--- src/rtl/div_pkg.sv ---
// Shared state encoding and width defaults for the sequential restoring divider.
package div_pkg;
  typedef enum logic [1:0] {
    IDLE = 2'd0,
    RUN  = 2'd1,
    FIX  = 2'd2,
    DONE = 2'd3
  } state_t;

  localparam int N_DEF = 8;
  localparam int D_DEF = 4;

  // Quotient reported on divide-by-zero; sliced down to N bits at the use site.
  localparam logic [63:0] DZ_QUOT = '1;
endpackage

--- src/rtl/div_step.sv ---
// One restoring-division iteration: shift in the next dividend bit, trial-subtract,
// keep the difference only when it is non-negative.
module div_step
  import div_pkg::*;
#(
  parameter int D = D_DEF
) (
  input  logic [D:0]   acc,
  input  logic         qmsb,
  input  logic [D-1:0] dvs,
  output logic [D:0]   acc_nxt,
  output logic         qbit
);
  // One spare bit above the shifted accumulator, so the sign of the trial
  // difference is exact.
  logic [D+1:0] sh;
  logic [D+1:0] trial;

  always_comb begin
    sh      = {acc, qmsb};
    trial   = sh - {2'b00, dvs};
    qbit    = ~trial[D+1];
    acc_nxt = qbit ? trial[D:0] : sh[D:0];
  end
endmodule

--- src/rtl/seq_divider.sv ---
// Sequential restoring divider, one quotient bit per clock, with built-in controller.
// Define DIV_SIGNED_EN for two's-complement operands (adds a FIX sign-correction state).
module seq_divider
  import div_pkg::*;
#(
  parameter int N = N_DEF,
  parameter int D = D_DEF
) (
  input  logic         clk,
  input  logic         clr,
  input  logic         start,
  input  logic [N-1:0] dn,
  input  logic [D-1:0] dd,
  output logic         busy,
  output logic         done,
  output logic [N-1:0] q,
  output logic [D-1:0] r,
  output logic         dz
);
  localparam int CW = $clog2(N + 1);
  localparam logic [CW-1:0] CNT_INIT = CW'(N);
  localparam logic [CW-1:0] CNT_ONE  = CW'(1);

  state_t        state;
  logic [D:0]    acc;
  logic [N-1:0]  qreg;
  logic [D-1:0]  dreg;
  logic [CW-1:0] cnt;

  logic [D:0]    acc_nxt;
  logic          qbit;
  logic [N-1:0]  qreg_nxt;
  logic [N-1:0]  ld_q;
  logic [D-1:0]  ld_d;

`ifdef DIV_SIGNED_EN
  logic sq;
  logic sr;
  // The datapath is unsigned; signs are stripped here and restored in FIX.
  assign ld_q = dn[N-1] ? -dn : dn;
  assign ld_d = dd[D-1] ? -dd : dd;
`else
  assign ld_q = dn;
  assign ld_d = dd;
`endif

  div_step #(.D(D)) u_step (
    .acc     (acc),
    .qmsb    (qreg[N-1]),
    .dvs     (dreg),
    .acc_nxt (acc_nxt),
    .qbit    (qbit)
  );

  assign qreg_nxt = {qreg[N-2:0], qbit};

  always_ff @(posedge clk or posedge clr) begin
    if (clr) begin
      state <= IDLE;
      busy  <= 1'b0;
      done  <= 1'b0;
      q     <= '0;
      r     <= '0;
      dz    <= 1'b0;
      acc   <= '0;
      qreg  <= '0;
      dreg  <= '0;
      cnt   <= '0;
`ifdef DIV_SIGNED_EN
      sq    <= 1'b0;
      sr    <= 1'b0;
`endif
    end else begin
      done <= 1'b0;
      case (state)
        IDLE: begin
          if (start) begin
            if (dd == '0) begin
              state <= DONE;
              done  <= 1'b1;
              q     <= DZ_QUOT[N-1:0];
              r     <= '0;
              dz    <= 1'b1;
            end else begin
              state <= RUN;
              busy  <= 1'b1;
              dz    <= 1'b0;
              acc   <= '0;
              qreg  <= ld_q;
              dreg  <= ld_d;
              cnt   <= CNT_INIT;
`ifdef DIV_SIGNED_EN
              sq    <= dn[N-1] ^ dd[D-1];
              sr    <= dn[N-1];
`endif
            end
          end
        end
        RUN: begin
          acc  <= acc_nxt;
          qreg <= qreg_nxt;
          cnt  <= cnt - CNT_ONE;
          if (cnt == CNT_ONE) begin
`ifdef DIV_SIGNED_EN
            state <= FIX;
`else
            state <= DONE;
            busy  <= 1'b0;
            done  <= 1'b1;
            q     <= qreg_nxt;
            r     <= acc_nxt[D-1:0];
`endif
          end
        end
`ifdef DIV_SIGNED_EN
        FIX: begin
          state <= DONE;
          busy  <= 1'b0;
          done  <= 1'b1;
          q     <= sq ? -qreg : qreg;
          r     <= sr ? -acc[D-1:0] : acc[D-1:0];
        end
`endif
        DONE:    state <= IDLE;
        default: state <= IDLE;
      endcase
    end
  end
endmodule

--- config.mk ---
export PLATFORM = asap7
export DESIGN_NAME = seq_divider
export DESIGN_NICKNAME = d
export VERILOG_FILES = /design/src/rtl/div_pkg.sv /design/src/rtl/div_step.sv /design/src/rtl/seq_divider.sv
export SDC_FILE = /design/constraint.sdc
export NUM_CORES = 1
export LEC_CHECK = 0
export BUFFER_PORTS_ARGS = -buffer_cell BUFx2_ASAP7_75t_R
export CAP_MARGIN = 20
export CORE_UTILIZATION = 55
export CORNER = TC
export CTS_CLUSTER_SIZE = 16
export DETAILED_ROUTE_END_ITERATION = 6
export PLACE_DENSITY = 0.79
export SLEW_MARGIN = 20
export SYNTH_ARGS = -nofsm -noshare
export SYNTH_HDL_FRONTEND = slang
export SYNTH_SLANG_ARGS = --single-unit
--- constraint.sdc ---
# times in ps, capacitances in fF
create_clock -name clk -period 700 [get_ports clk]
set_input_delay 70 -clock clk [delete_from_list [all_inputs] [get_ports clk]]
set_output_delay 70 -clock clk [all_outputs]
set_load 5 [all_outputs]
======== Word-level counts from Yosys, hierarchy flattened ========
Index checks and enable logic that the tools add are counted.
storage, ports and cells
  register bits after elaboration ......... 38
  word-level logic and storage cells ...... 59
  input port bits ......................... 15
cells by class
  equal/unequal tests ..................... 6
  bitwise operators ....................... 2
  add/sub/neg operators ................... 2
  mux-type cells .......................... 30
  reductions and logical operators ........ 9
operators by type and width
  operator                                              count
  two-way mux 8 bit                                     5
  one-hot mux 8 bit (2 select lines)                    2
  two-way mux 4 bit                                     5
  one-hot mux 4 bit (2 select lines)                    2
  two-way mux 5 bit                                     3
  one-hot mux 5 bit (2 select lines)                    1
  inequality test 2 bit (second input constant)         4
  AND reduction 4 bit                                   2
  two-way mux 1 bit                                     6
  two-way mux 2 bit                                     3
  AND reduction 3 bit                                   2
  subtractor 6 x 4 -> 6 bit                             1
  equality test 4 x 1 -> 1 bit (second input constant)  1
  logical NOT 4 bit                                     1
  one-hot mux 1 bit (2 select lines)                    2
  one-hot mux 2 bit (2 select lines)                    1
  AND reduction 2 bit                                   2
  subtractor 4 x 1 -> 4 bit (second input constant)     1
  equality test 2 x 1 -> 1 bit (second input constant)  1
  logical NOT 2 bit                                     1
  NOT 1 bit                                             2
  nonzero test 2 bit                                    1

======== Depth between registers and ports, before layout ========
Gate-level depths: netlist of the first run.
  depth after elaboration ................. 4
  mapped depth ............................ 9
  mapped depth without buffers ............ 9

======== By module ========
Synthesis of the first run repeated with hierarchy kept, for this count alone.
second synthesis, totals
  cell total of the unflattened synthesis .. 199
  area, all modules ....................... 30.122 um^2
modules (own cells, without submodules)
  module       cells each  times used  area each (um^2)
  seq_divider  167         1           26.769
  div_step     32          1           3.353

======== Worst setup path before layout of the first run ========
OpenSTA, ideal clock, no wires.
  kind .................................... register to register
  start point ............................. register dreg[0]
  end point ............................... register r[2]
  arrival ................................. 305.0 ps
  setup time .............................. 22.4 ps
  buffers on the path ..................... 0
  path slack .............................. 372.6 ps
  period minus slack after synthesis ...... 327.4 ps
  cell stages (with the launch flop) ...... 10
  cells stage by stage .................... DFFASRHQNx1 -> INVx1 -> AND2x2 -> FAx1 -> OR2x2 -> AO221x1 -> AO21x2 -> XNOR2x1 -> NAND2x1 -> AO32x1
on the way
  cells in the longest elaborated chain, start to end .. 4
ends and longest elaborated chain
  element                             RTL line            source
  from (decl)                         seq_divider.sv:27   logic [D-1:0] dreg;
  from (signal assigned)              seq_divider.sv:90   dreg <= ld_d;
  subtractor 6 x 4 -> 6 bit           div_step.sv:21      trial = sh - {2'b00, dvs};
  two-way mux 5 bit                   div_step.sv:23      acc_nxt = qbit ? trial[D:0] : sh[D:0];
  two-way mux 4 bit                   seq_divider.sv:103  if (cnt == CNT_ONE) begin
  one-hot mux 4 bit (2 select lines)  seq_divider.sv:75   case (state)
  to (signal assigned)                seq_divider.sv:111  r <= acc_nxt[D-1:0];
  to (decl)                           seq_divider.sv:17   output logic [D-1:0] r,
Every way passes these cells. The select of a mux whose other input is x is not followed.
A chain may end at the register's enable or synchronous reset.

======== Worst setup path in the final report of the first run ========
  start point ............................. register state[1]
  end point ............................... register q[6]
on the way
  cells in the longest elaborated chain, start to end .. 3
  elaborated cells between the ends (all ways) .. 8
ends and longest elaborated chain
  element                                                                RTL line            source
  from (decl)                                                            seq_divider.sv:24   state_t state;
  from (signal assigned)                                                 seq_divider.sv:59   state <= IDLE;
  from (signal assigned)                                                 seq_divider.sv:79   state <= DONE;
  from (signal assigned)                                                 seq_divider.sv:85   state <= RUN;
  equality test 2 x 1 -> 1 bit or logical NOT 2 bit (tied branches)      seq_divider.sv:75
  inequality test 2 bit (no line) or nonzero test 2 bit (tied branches)  n/a
  AND reduction 4 bit (no line)                                          n/a
  to (signal assigned)                                                   seq_divider.sv:81   q <= DZ_QUOT[N-1:0];
  to (signal assigned)                                                   seq_divider.sv:110  q <= qreg_nxt;
  to (decl)                                                              seq_divider.sv:16   output logic [N-1:0] q,
Parallel ways exist; a longest one is shown, timed or not.

==> impl_metrics.json, run 1 <==
{
  "critical_path_required_ps": 734,
  "post_cts_resized": 0,
  "grt_use_total_pct": 7.33,
  "cts_setup_buffers": 0,
  "cp_max_fo": 15,
  "cts_tree": "done",
  "pin_count": 30,
  "clock_skew_ps": 5.20,
  "hpwl_um": 363,
  "fin_cells": 312,
  "grt_max_degree": 39,
  "cp_cell_sequence": "AND2x2, AND2x2, AOI21x1, INVx2, AND3x1, AOI21x1",
  "drive_gt1_share_pct": 29.6,
  "routabilityCongestion": 0.527,
  "grt_pass1_wl_um": 806,
  "final-setup-viol-count": 0,
  "ys_seq_elements": 38,
  "clock_sinks": 38,
  "die_w_um": 9.23,
  "cpPeakStageDelay_ps": 97,
  "dieArea_sq_um": 85.2,
  "min_path_type": "in2reg",
  "die_y_um": 9.23,
  "yosys.area.top_type": "DFFASRHQNx1",
  "nets": 275,
  "p_per_area_nw_per_um2": 12100,
  "ant_nets": 0,
  "first_iter_violations": 57,
  "cp-start-kind": "flop",
  "drc_errors": 0,
  "wl_per_cell_um": 1.56,
  "syn_avg_cell_area_sq_um": 0.150,
  "io_buffers": 29,
  "min_period_over_period_pct": 52.1,
  "grt_pass1_vias": 1814,
  "dr.pass1.iters": 3,
  "worst_pin_slew_ps": 136,
  "num_rows": 26,
  "hold_viol_final": 0,
  "routed-via-count": 1963,
  "arrival_ps": 399,
  "crit_type": "reg2reg",
  "syn_area_sq_um": 28.8,
  "finalMaxSlewViolations": 0,
  "h-tree-depth": 2,
  "critPathCaptureType": "flop",
  "maxSlewHeadroom_pct": 57.5,
  "cts_hold_buffers": 0,
  "synth_common_cells": "DFFASRHQNx1 (38), INVx1 (31), NAND2x1 (17)",
  "run_status": "completed",
  "leakage_nw": 20.9,
  "fin_setup_tns_ps": 0,
  "grt_overflow": 0,
  "path_delay_family": "simple AND/OR/NAND/NOR gates",
  "worst_path_max_delay_cell": "DFFASRHQNx1",
  "grt_setup_unrepaired": "no",
  "cap_violations": 0,
  "seq_area_frac_synth_pct": 50.1,
  "numCtsBuffers": 5,
  "synth_top_cell_area_share_pct": 50.1,
  "clk_latency_ps": 54,
  "fill_cells": 286,
  "path_clk_slew_ps": 35,
  "finalPower_w": 0.000416,
  "antennaDiodeCount": 0,
  "cts_root_buffer": "BUFx2",
  "fin_crit_ps": 365,
  "core_area_sq_um": 50.4,
  "synth_area_leaders": "DFFASRHQNx1 (50%), AOI21x1 (5.7%), NAND2x1 (5.2%), INVx1 (4.7%), AND3x1 (4.6%)",
  "dp_cells": 304,
  "initial_core_util_pct": 57.1,
  "critPathBufInv": 1,
  "vdd_drop_max_uv": 2550,
  "synthCells": 192,
  "viasPerCell": 6.29,
  "syn_to_final_growth_pct": 19.4,
  "yosys_warnings": 1,
  "synth_most_common_cell": "DFFASRHQNx1",
  "synthArstFlopShare_pct": 100,
  "clock_path_buffers": 2,
  "drt-total-wl_um": 486,
  "timing.fmax_mhz": 2740,
  "yosys.cell_types.count": 29,
  "synth_ff_type": "DFFASRHQNx1"
}
worst paths after layout:
kind | start | to | slack, ps | cells past startpoint
max | state[1]$_DFFE_PP0P_ | q[6]$_DFFE_PP0P_ | 335 | 6
min | dd[3] | dreg[3]$_DFFE_PP0P_ | 33 | 2
max reg2reg | state[1]$_DFFE_PP0P_ | q[6]$_DFFE_PP0P_ | 335 | 6
min reg2reg | q[2]$_DFFE_PP0P_ | q[2]$_DFFE_PP0P_ | 55 | 1
max in group asynchronous | clr | dz$_DFFE_PP0P_ | 618 | 3
min in group asynchronous | clr | q[2]$_DFFE_PP0P_ | 45 | 3
cell type report:
class	count	area, sq um	area share, %
flip-flops and latches	38	14.4	41.9
tie cells	38	1.66	4.84
repair buffers	30	2.20	6.41
inverters	33	1.47	4.29
well taps	52	1.52	4.41
clock inverters	1	0.0875	0.255
clock buffers	7	0.744	2.16
multi-input cells	113	12.3	35.7
per-stage QoR:
| stage | util (%) | hold WS [ps] | cell area (sq um) | worst slack, ps |
|---|---|---|---|---|
| floorplan | - | 55.0 | 30.4 | 373 |
| global placement | 66.5 | 56.5 | 33.5 | 338 |
| detailed placement | 66.5 | 57.5 | 33.5 | 340 |
| CTS | 68.2 | 31.9 | 34.4 | 335 |
| global route | 68.2 | 30.3 | 34.4 | 320 |
| finish | 68.2 | 33.2 | 34.4 | 335 |
layer usage:
| metal | wire (um) | vias up | part of all wire (%) | GRT usage [%] |
|---|---|---|---|---|
| M7 | 0 | - | 0 | 0 |
| M6 | 0 | 0 | 0 | 0 |
| M5 | 18 | 0 | 3.7 | 2.73 |
| M4 | 43 | 24 | 8.8 | 2.57 |
| M3 | 243 | 122 | 50 | 14.1 |
| M2 | 180 | 1081 | 37 | 16.7 |
| M1 | - | 736 | - | - |
flip-flops by register name, indices dropped and copies added, names as in the netlist:
| signal | flops |
|---|---|
| acc | 5 |
| busy | 1 |
| cnt | 4 |
| done | 1 |
| dreg | 4 |
| dz | 1 |
| q | 8 |
| qreg | 8 |
| r | 4 |
| state | 2 |
where the power goes:
group	total (W)	internal (W)	switching, W
clock network	0.0000404	0.0000187	0.0000217
registers	0.000141	0.000112	0.0000288
logic	0.000234	0.000114	0.000120
worst register-to-register path: stages (launching register included):
cell	delay (ps)
DFFASRHQNx1	97
AND2x2	57
AND2x2	37
AOI21x1	61
INVx2	48
AND3x1	32
AOI21x1	13
kinds of logic (layout without fill, tap and decap cells):
group,count (synthesis),count (layout),synth area share [%]
other cells,1,38,0.152
xor+xnor,9,9,5.17
fa+ha+maj,1,1,0.709
buf+inv,40,71,7.14
compound gates,56,56,22.4
flops,38,38,50.1
simple gates,47,47,14.4
layout by cell type, fill, tap and decap left out, drive strengths merged:
cell type	synthesis	routed
AND2	8	8
AND3	15	15
AND4	1	1
AO21	9	9
AO22	5	5
AO221	3	3
AO32	5	5
AOI21	14	14
AOI211	1	1
BUF	7	37
DFFASRHQN	38	38
FA	1	1
INV	33	34
NAND2	17	17
OA21	9	9
OA211	8	8
OA222	1	1
OAI21	1	1
OR2	3	3
OR3	2	2
OR4	1	1
TIEHI	1	38
XNOR2	8	8
XOR2	1	1
Note: power is estimated with default switching activity, not from simulation.
==> inputs of run 2 (changes only) <==
--- a/config.mk
+++ b/config.mk
@@ -7,11 +7,11 @@
 export LEC_CHECK = 0
 export BUFFER_PORTS_ARGS = -buffer_cell BUFx2_ASAP7_75t_R
 export CAP_MARGIN = 20
-export CORE_UTILIZATION = 55
+export CORE_UTILIZATION = 52
 export CORNER = TC
 export CTS_CLUSTER_SIZE = 16
 export DETAILED_ROUTE_END_ITERATION = 6
-export PLACE_DENSITY = 0.79
+export PLACE_DENSITY = 0.78
 export SLEW_MARGIN = 20
 export SYNTH_ARGS = -nofsm -noshare
 export SYNTH_HDL_FRONTEND = slang
==> constraint.sdc (replaced) <==
# times in ps, capacitances in fF
create_clock -name clk -period 330 [get_ports clk]
set_input_delay 33 -clock clk [delete_from_list [all_inputs] [get_ports clk]]
set_output_delay 33 -clock clk [all_outputs]
set_load 5 [all_outputs]
==> run 2 against run 1 <==
Effect of this change: the flow now finishes with violations (negative setup slack); clock power up 69%; via count up 4.0%; combinational power up 130%; wire length up 3.3%; clock skew up 0.19 ps; critical endpoint is now acc[1]$_DFFE_PP0P_; largest cell class unchanged; largest power group unchanged.
==> impl_metrics.json, run 2 (same netlist as run 1, synthesis figures left out) <==
{
  "power.internal_w": 0.000523,
  "dieArea_sq_um": 89.1,
  "ff2ff_path_depth": 9,
  "arrival_ps": 367,
  "grt_use_total_pct": 7.46,
  "p_sw_share_pct": 41.6,
  "leakage_nw": 22.1,
  "first_iter_violations": 40,
  "drc_errors": 0,
  "cts_tree": "done",
  "cpPeakStageDelay_ps": 67,
  "final-setup-viol-count": 1,
  "die_y_um": 9.44,
  "pwr-share-seq_pct": 32.9,
  "regToRegSetupSlack_ps": -0.07,
  "crit_top_cell": "AO221x1",
  "antennaDiodeCount": 0,
  "maxSlewHeadroom_pct": 58.0,
  "p_comb_share_pct": 59.4,
  "viasPerCell": 6.23,
  "routabilityCongestion": 0.525,
  "clock_sinks": 38,
  "vdd_drop_max_uv": 5270,
  "r2r_end": "acc[1]$_DFFE_PP0P_",
  "cap_violations": 0,
  "grt_pass1_wl_um": 845,
  "routed-via-count": 2042,
  "min_period_over_period_pct": 100,
  "grt_pass1_vias": 1904,
  "h-tree-depth": 2,
  "cp-start-kind": "flop",
  "wl_per_cell_um": 1.53,
  "worst_pin_slew_ps": 134,
  "grt_setup_unrepaired": "yes",
  "io_buffers": 29,
  "path_clk_slew_ps": 39,
  "num_rows": 27,
  "min_path_type": "in2async",
  "fin_crit_ps": 330,
  "crit_type": "reg2reg",
  "p_clk_share_pct": 7.6,
  "drt-total-wl_um": 502,
  "drive_gt1_share_pct": 33.2,
  "hold_viol_final": 0,
  "cp_cell_sequence": "INVx1, AND2x2, FAx1, OR2x2, AO221x1, AO21x2, XNOR2x1, AND3x1, AO221x1",
  "clk_latency_ps": 54,
  "run_status": "complete, but fails checks",
  "reg2reg_from": "dreg[0]$_DFFE_PP0P_",
  "hpwl_um": 370,
  "final_cell_mix": "BUFx2 (39), DFFASRHQNx1 (38), TIEHIx1 (38)",
  "dr_wl_m3_um": 250,
  "violations": "negative setup slack",
  "grt_overflow": 0,
  "clock_skew_ps": 5.38,
  "worst_slack_ps": -0.0695,
  "cts_root_buffer": "BUFx2",
  "dr.pass1.iters": 4,
  "core_area_sq_um": 53.9,
  "initial_core_util_pct": 53.4,
  "worst_path_max_delay_cell": "DFFASRHQNx1",
  "drt-m2-wl_um": 181,
  "numCtsBuffers": 5,
  "p_switching_w": 0.000373,
  "critPathCaptureType": "flop",
  "timing.fmax_mhz": 3030,
  "m4_length_um": 43,
  "ant_nets": 0,
  "finalMaxSlewViolations": 0,
  "fin_setup_tns_ps": -0.0695,
  "cp_max_fo": 6,
  "grt_max_degree": 39,
  "critical_path_required_ps": 367,
  "p_per_area_nw_per_um2": 25300,
  "clock_path_buffers": 2,
  "biggestRegsByFlops": "q (8), qreg (8), acc (5)",
  "nets": 289,
  "pin_count": 30,
  "finalInstanceArea_sq_um": 35.4,
  "finalPower_w": 0.000896,
  "syn_to_final_growth_pct": 22.8,
  "final_common_cell": "BUFx2",
  "place_area_sq_um": 34.2,
  "die_w_um": 9.44
}
run 2: cell types whose count changed in the layout (fill, tap and decap cells not counted):
| cell | previous run | this run |
|---|---|---|
| INVx3 | 0 | 2 |
| BUFx8 | 1 | 0 |
| BUFx3 | 1 | 10 |
| INVx5 | 0 | 1 |
| BUFx2 | 34 | 39 |
| INVx4 | 1 | 0 |
| BUFx10 | 1 | 0 |
run 2: worst max path at each step:
stage	startpoint	end	slack (ps)
after CTS	dreg[0]$_DFFE_PP0P_	acc[3]$_DFFE_PP0P_	0.4
after floorplan	dreg[0]$_DFFE_PP0P_	r[2]$_DFFE_PP0P_	3
final	dreg[0]$_DFFE_PP0P_	acc[1]$_DFFE_PP0P_	-0.07
after global placement	dreg[0]$_DFFE_PP0P_	acc[3]$_DFFE_PP0P_	12
after global routing	dreg[0]$_DFFE_PP0P_	acc[2]$_DFFE_PP0P_	-13
after detailed placement	dreg[0]$_DFFE_PP0P_	acc[3]$_DFFE_PP0P_	3
run 2: layout make-up:
cell class              instances  area, sq um
clock buffers                   5        0.365
clock inverters                 3        0.248
fillers                       296         18.6
inverters                      33         1.47
multi-input cells             113         12.3
flip-flops and latches         38         14.4
well taps                      54         1.57
tie cells                      38         1.66
repair buffers                 44         3.35
run 2: power by group through the flow:
stage               Combinational [W]  Clock [W]  Sequential (W)
floorplan                    0.000447          0        0.000293
global placement             0.000516          0        0.000299
detailed placement           0.000521          0        0.000301
CTS                          0.000528  0.0000697        0.000295
global route                 0.000557  0.0000730        0.000299
finish                       0.000532  0.0000684        0.000295
run 2: timing repair:
| action | in CTS | in global routing |
|---|---|---|
| gates resized for setup | 0 | 0 |
| endpoints found under the hold margin | 5 | 0 |
| gates cloned | 0 | 0 |
| pin swaps | 2 | 3 |
| hold buffers | 5 | 0 |
| endpoints found under the setup margin | 5 | 10 |
| setup buffers | 1 | 1 |
run 2: worst max-delay path, delay by kind of cell, from the launching register on:
family / cells / cell delay [ps]
AND/OR/NAND/NOR: 3 / 88
buffers and inverters: 1 / 19
AO/OA/AOI/OAI: 3 / 85
flip-flops: 1 / 67
XOR/XNOR: 1 / 31
adder cells (fa/ha/maj): 1 / 24
run 2: per-stage QoR:
step	util [%]	worst slack (ps)	instances	hold WS (ps)
global route	65.6	-12.7	328	10.0
finish	65.6	-0.0695	328	8.92
global placement	63.4	11.9	313	56.4
detailed placement	63.4	3.16	313	57.9
floorplan	-	2.58	229	41.8
CTS	65.4	0.398	327	10.7
run 2: metal layers:
layer	up-vias	GRT usage (%)	part of all wire, %
M1	761	-	-
M2	1127	16.1	36
M3	127	14.9	50
M4	27	2.45	8.6
M5	0	3.04	5.2
M6	0	0	0
M7	-	0	0
==> inputs of run 3 (changes only) <==
--- a/config.mk
+++ b/config.mk
@@ -7,11 +7,13 @@
 export LEC_CHECK = 0
 export BUFFER_PORTS_ARGS = -buffer_cell BUFx2_ASAP7_75t_R
 export CAP_MARGIN = 20
-export CORE_UTILIZATION = 52
+export CORE_UTILIZATION = 25
 export CORNER = TC
+export CTS_BUF_LIST = BUFx4_ASAP7_75t_R
 export CTS_CLUSTER_SIZE = 16
 export DETAILED_ROUTE_END_ITERATION = 6
-export PLACE_DENSITY = 0.78
+export GPL_TIMING_DRIVEN = 0
+export PLACE_DENSITY = 0.45
 export SLEW_MARGIN = 20
 export SYNTH_ARGS = -nofsm -noshare
 export SYNTH_HDL_FRONTEND = slang
==> run 3 against run 2 <==
Effect of this change: the run now ends clean; final cell count is 8.5% higher; via count down 3.0%; hold slack better by 4.7 ps; global-route usage decreased by 2.8 points; core utilization down 33 points; combinational power grew 2%; fmax up 1.4%; worst setup slack improved by 4.5 ps; wire length is 20% higher; first-iteration DRC count down 57%; sequential power about the same; sequential cell count unchanged; largest cell class unchanged; highest routed layer unchanged.
==> impl_metrics.json, run 3 (same netlist as run 1, synthesis figures left out) <==
{
  "clock_path_buffers": 2,
  "clock_sinks": 38,
  "syn_to_final_growth_pct": 27.4,
  "place_area_sq_um": 35.0,
  "critPathCaptureType": "flop",
  "num_rows": 39,
  "grt_max_degree": 25,
  "numCtsBuffers": 5,
  "cp-start-kind": "flop",
  "cts_root_buffer": "BUFx4",
  "fin_crit_ps": 326,
  "biggestRegsByFlops": "q (8), qreg (8), acc (5)",
  "path_delay_family": "compound AO/OA/AOI/OAI gates",
  "antennaDiodeCount": 0,
  "hpwl_um": 445,
  "fin_setup_tns_ps": 0,
  "final_cell_mix": "BUFx2 (39), DFFASRHQNx1 (38), TIEHIx1 (38)",
  "viasPerCell": 5.56,
  "finalPower_w": 0.000912,
  "grt_use_total_pct": 4.62,
  "grt_overflow": 0,
  "run_status": "completed",
  "p_per_area_nw_per_um2": 24900,
  "arrival_ps": 363,
  "nets": 294,
  "finalMaxSlewViolations": 0,
  "critical_path_required_ps": 368,
  "drc_errors": 0,
  "ant_nets": 0,
  "die_y_um": 12.7,
  "io_buffers": 29,
  "wl_per_cell_um": 1.69,
  "pin_count": 30,
  "routabilityCongestion": 0.523,
  "dp_cells": 337,
  "cpPeakStageDelay_ps": 67,
  "path_clk_slew_ps": 23,
  "drive_gt1_share_pct": 34.9,
  "leakage_nw": 23.1,
  "drt-total-wl_um": 600,
  "min_path_type": "in2async",
  "routed-via-count": 1981,
  "initial_core_util_pct": 25.6,
  "hold_viol_final": 0,
  "timing.fmax_mhz": 3070,
  "final-setup-viol-count": 0,
  "cp_max_fo": 6,
  "clk_latency_ps": 56,
  "cap_violations": 0,
  "core_area_sq_um": 113,
  "finalInstanceArea_sq_um": 36.7,
  "cp_cell_sequence": "INVx1, FAx1, AND2x2, AO221x1, AO21x2, XNOR2x1, NAND2x1, AO32x1",
  "clock_skew_ps": 3.25,
  "min_period_over_period_pct": 98.7,
  "crit_type": "reg2reg",
  "worst_pin_slew_ps": 108,
  "post-route-util_pct": 32.6,
  "grt_pass1_vias": 1886,
  "fin_cells": 356,
  "h-tree-depth": 2,
  "first_iter_violations": 17,
  "grt_setup_unrepaired": "yes",
  "die_w_um": 12.7,
  "dr.pass1.iters": 3,
  "final_common_cell": "BUFx2",
  "dieArea_sq_um": 162,
  "vdd_drop_max_uv": 6480,
  "worst_path_max_delay_cell": "DFFASRHQNx1",
  "critPathBufInv": 1,
  "cts_tree": "done",
  "maxSlewHeadroom_pct": 66.3,
  "grt_pass1_wl_um": 947
}
## run 3: layout make-up
| cell class | instances | area (sq um) |
|---|---|---|
| repair buffers | 42 | 3.28 |
| plain buffers | 7 | 0.583 |
| well taps | 78 | 2.27 |
| clock buffers | 5 | 0.510 |
| multi-input cells | 113 | 12.3 |
| tie cells | 38 | 1.66 |
| flip-flops and latches | 38 | 14.4 |
| clock inverters | 2 | 0.117 |
| fillers | 578 | 75.9 |
| inverters | 33 | 1.50 |
## run 3: per-stage QoR
step / setup slack (ps) / hold WS [ps]
finish: 4.45 / 13.6
floorplan: 2.58 / 41.8
CTS: 3.83 / 1.45
global placement: -23.0 / 57.0
detailed placement: -22.7 / 57.3
global route: -4.56 / 12.3
## run 3: worst paths after layout
kind / from / to / slack, ps / depth (start not counted)
min in group clk: dd[2] / dreg[2]$_DFFE_PP0P_ / 15 / 3
hold reg to reg: busy$_DFFE_PP0P_ / busy$_DFFE_PP0P_ / 56 / 1
setup / recovery: dreg[1]$_DFFE_PP0P_ / acc[3]$_DFFE_PP0P_ / 4 / 8
max in group asynchronous: clr / dreg[3]$_DFFE_PP0P_ / 237 / 4
setup reg to reg: dreg[1]$_DFFE_PP0P_ / acc[3]$_DFFE_PP0P_ / 4 / 8
hold / removal: clr / q[2]$_DFFE_PP0P_ / 14 / 3
## run 3: repair_timing
item,in CTS,in global routing
setup endpoints to repair,10,10
hold endpoints to repair,21,1
hold buffers,5,1
setup buffers,5,1
resized for setup,1,1
pin swaps,5,4
## run 3: report_power, final
| part | internal [W] | total, W | switching (W) |
|---|---|---|---|
| sequential | 0.000239 | 0.000294 | 0.0000544 |
| combinational | 0.000270 | 0.000545 | 0.000274 |
| clock | 0.0000291 | 0.0000730 | 0.0000440 |
## run 3: per-layer routing
layer,up-vias,global-route usage [%],wire [um]
M7,-,0,0
M4,20,1.32,25
M3,60,9.04,289
M2,1130,10.6,265
M1,771,-,-
M5,0,1.66,20
M6,0,0,0
## run 3: tightest hold or removal path, delay by kind of cell
| kind | cells | cell delay (ps) |
|---|---|---|
| buf+inv | 3 | 73 |
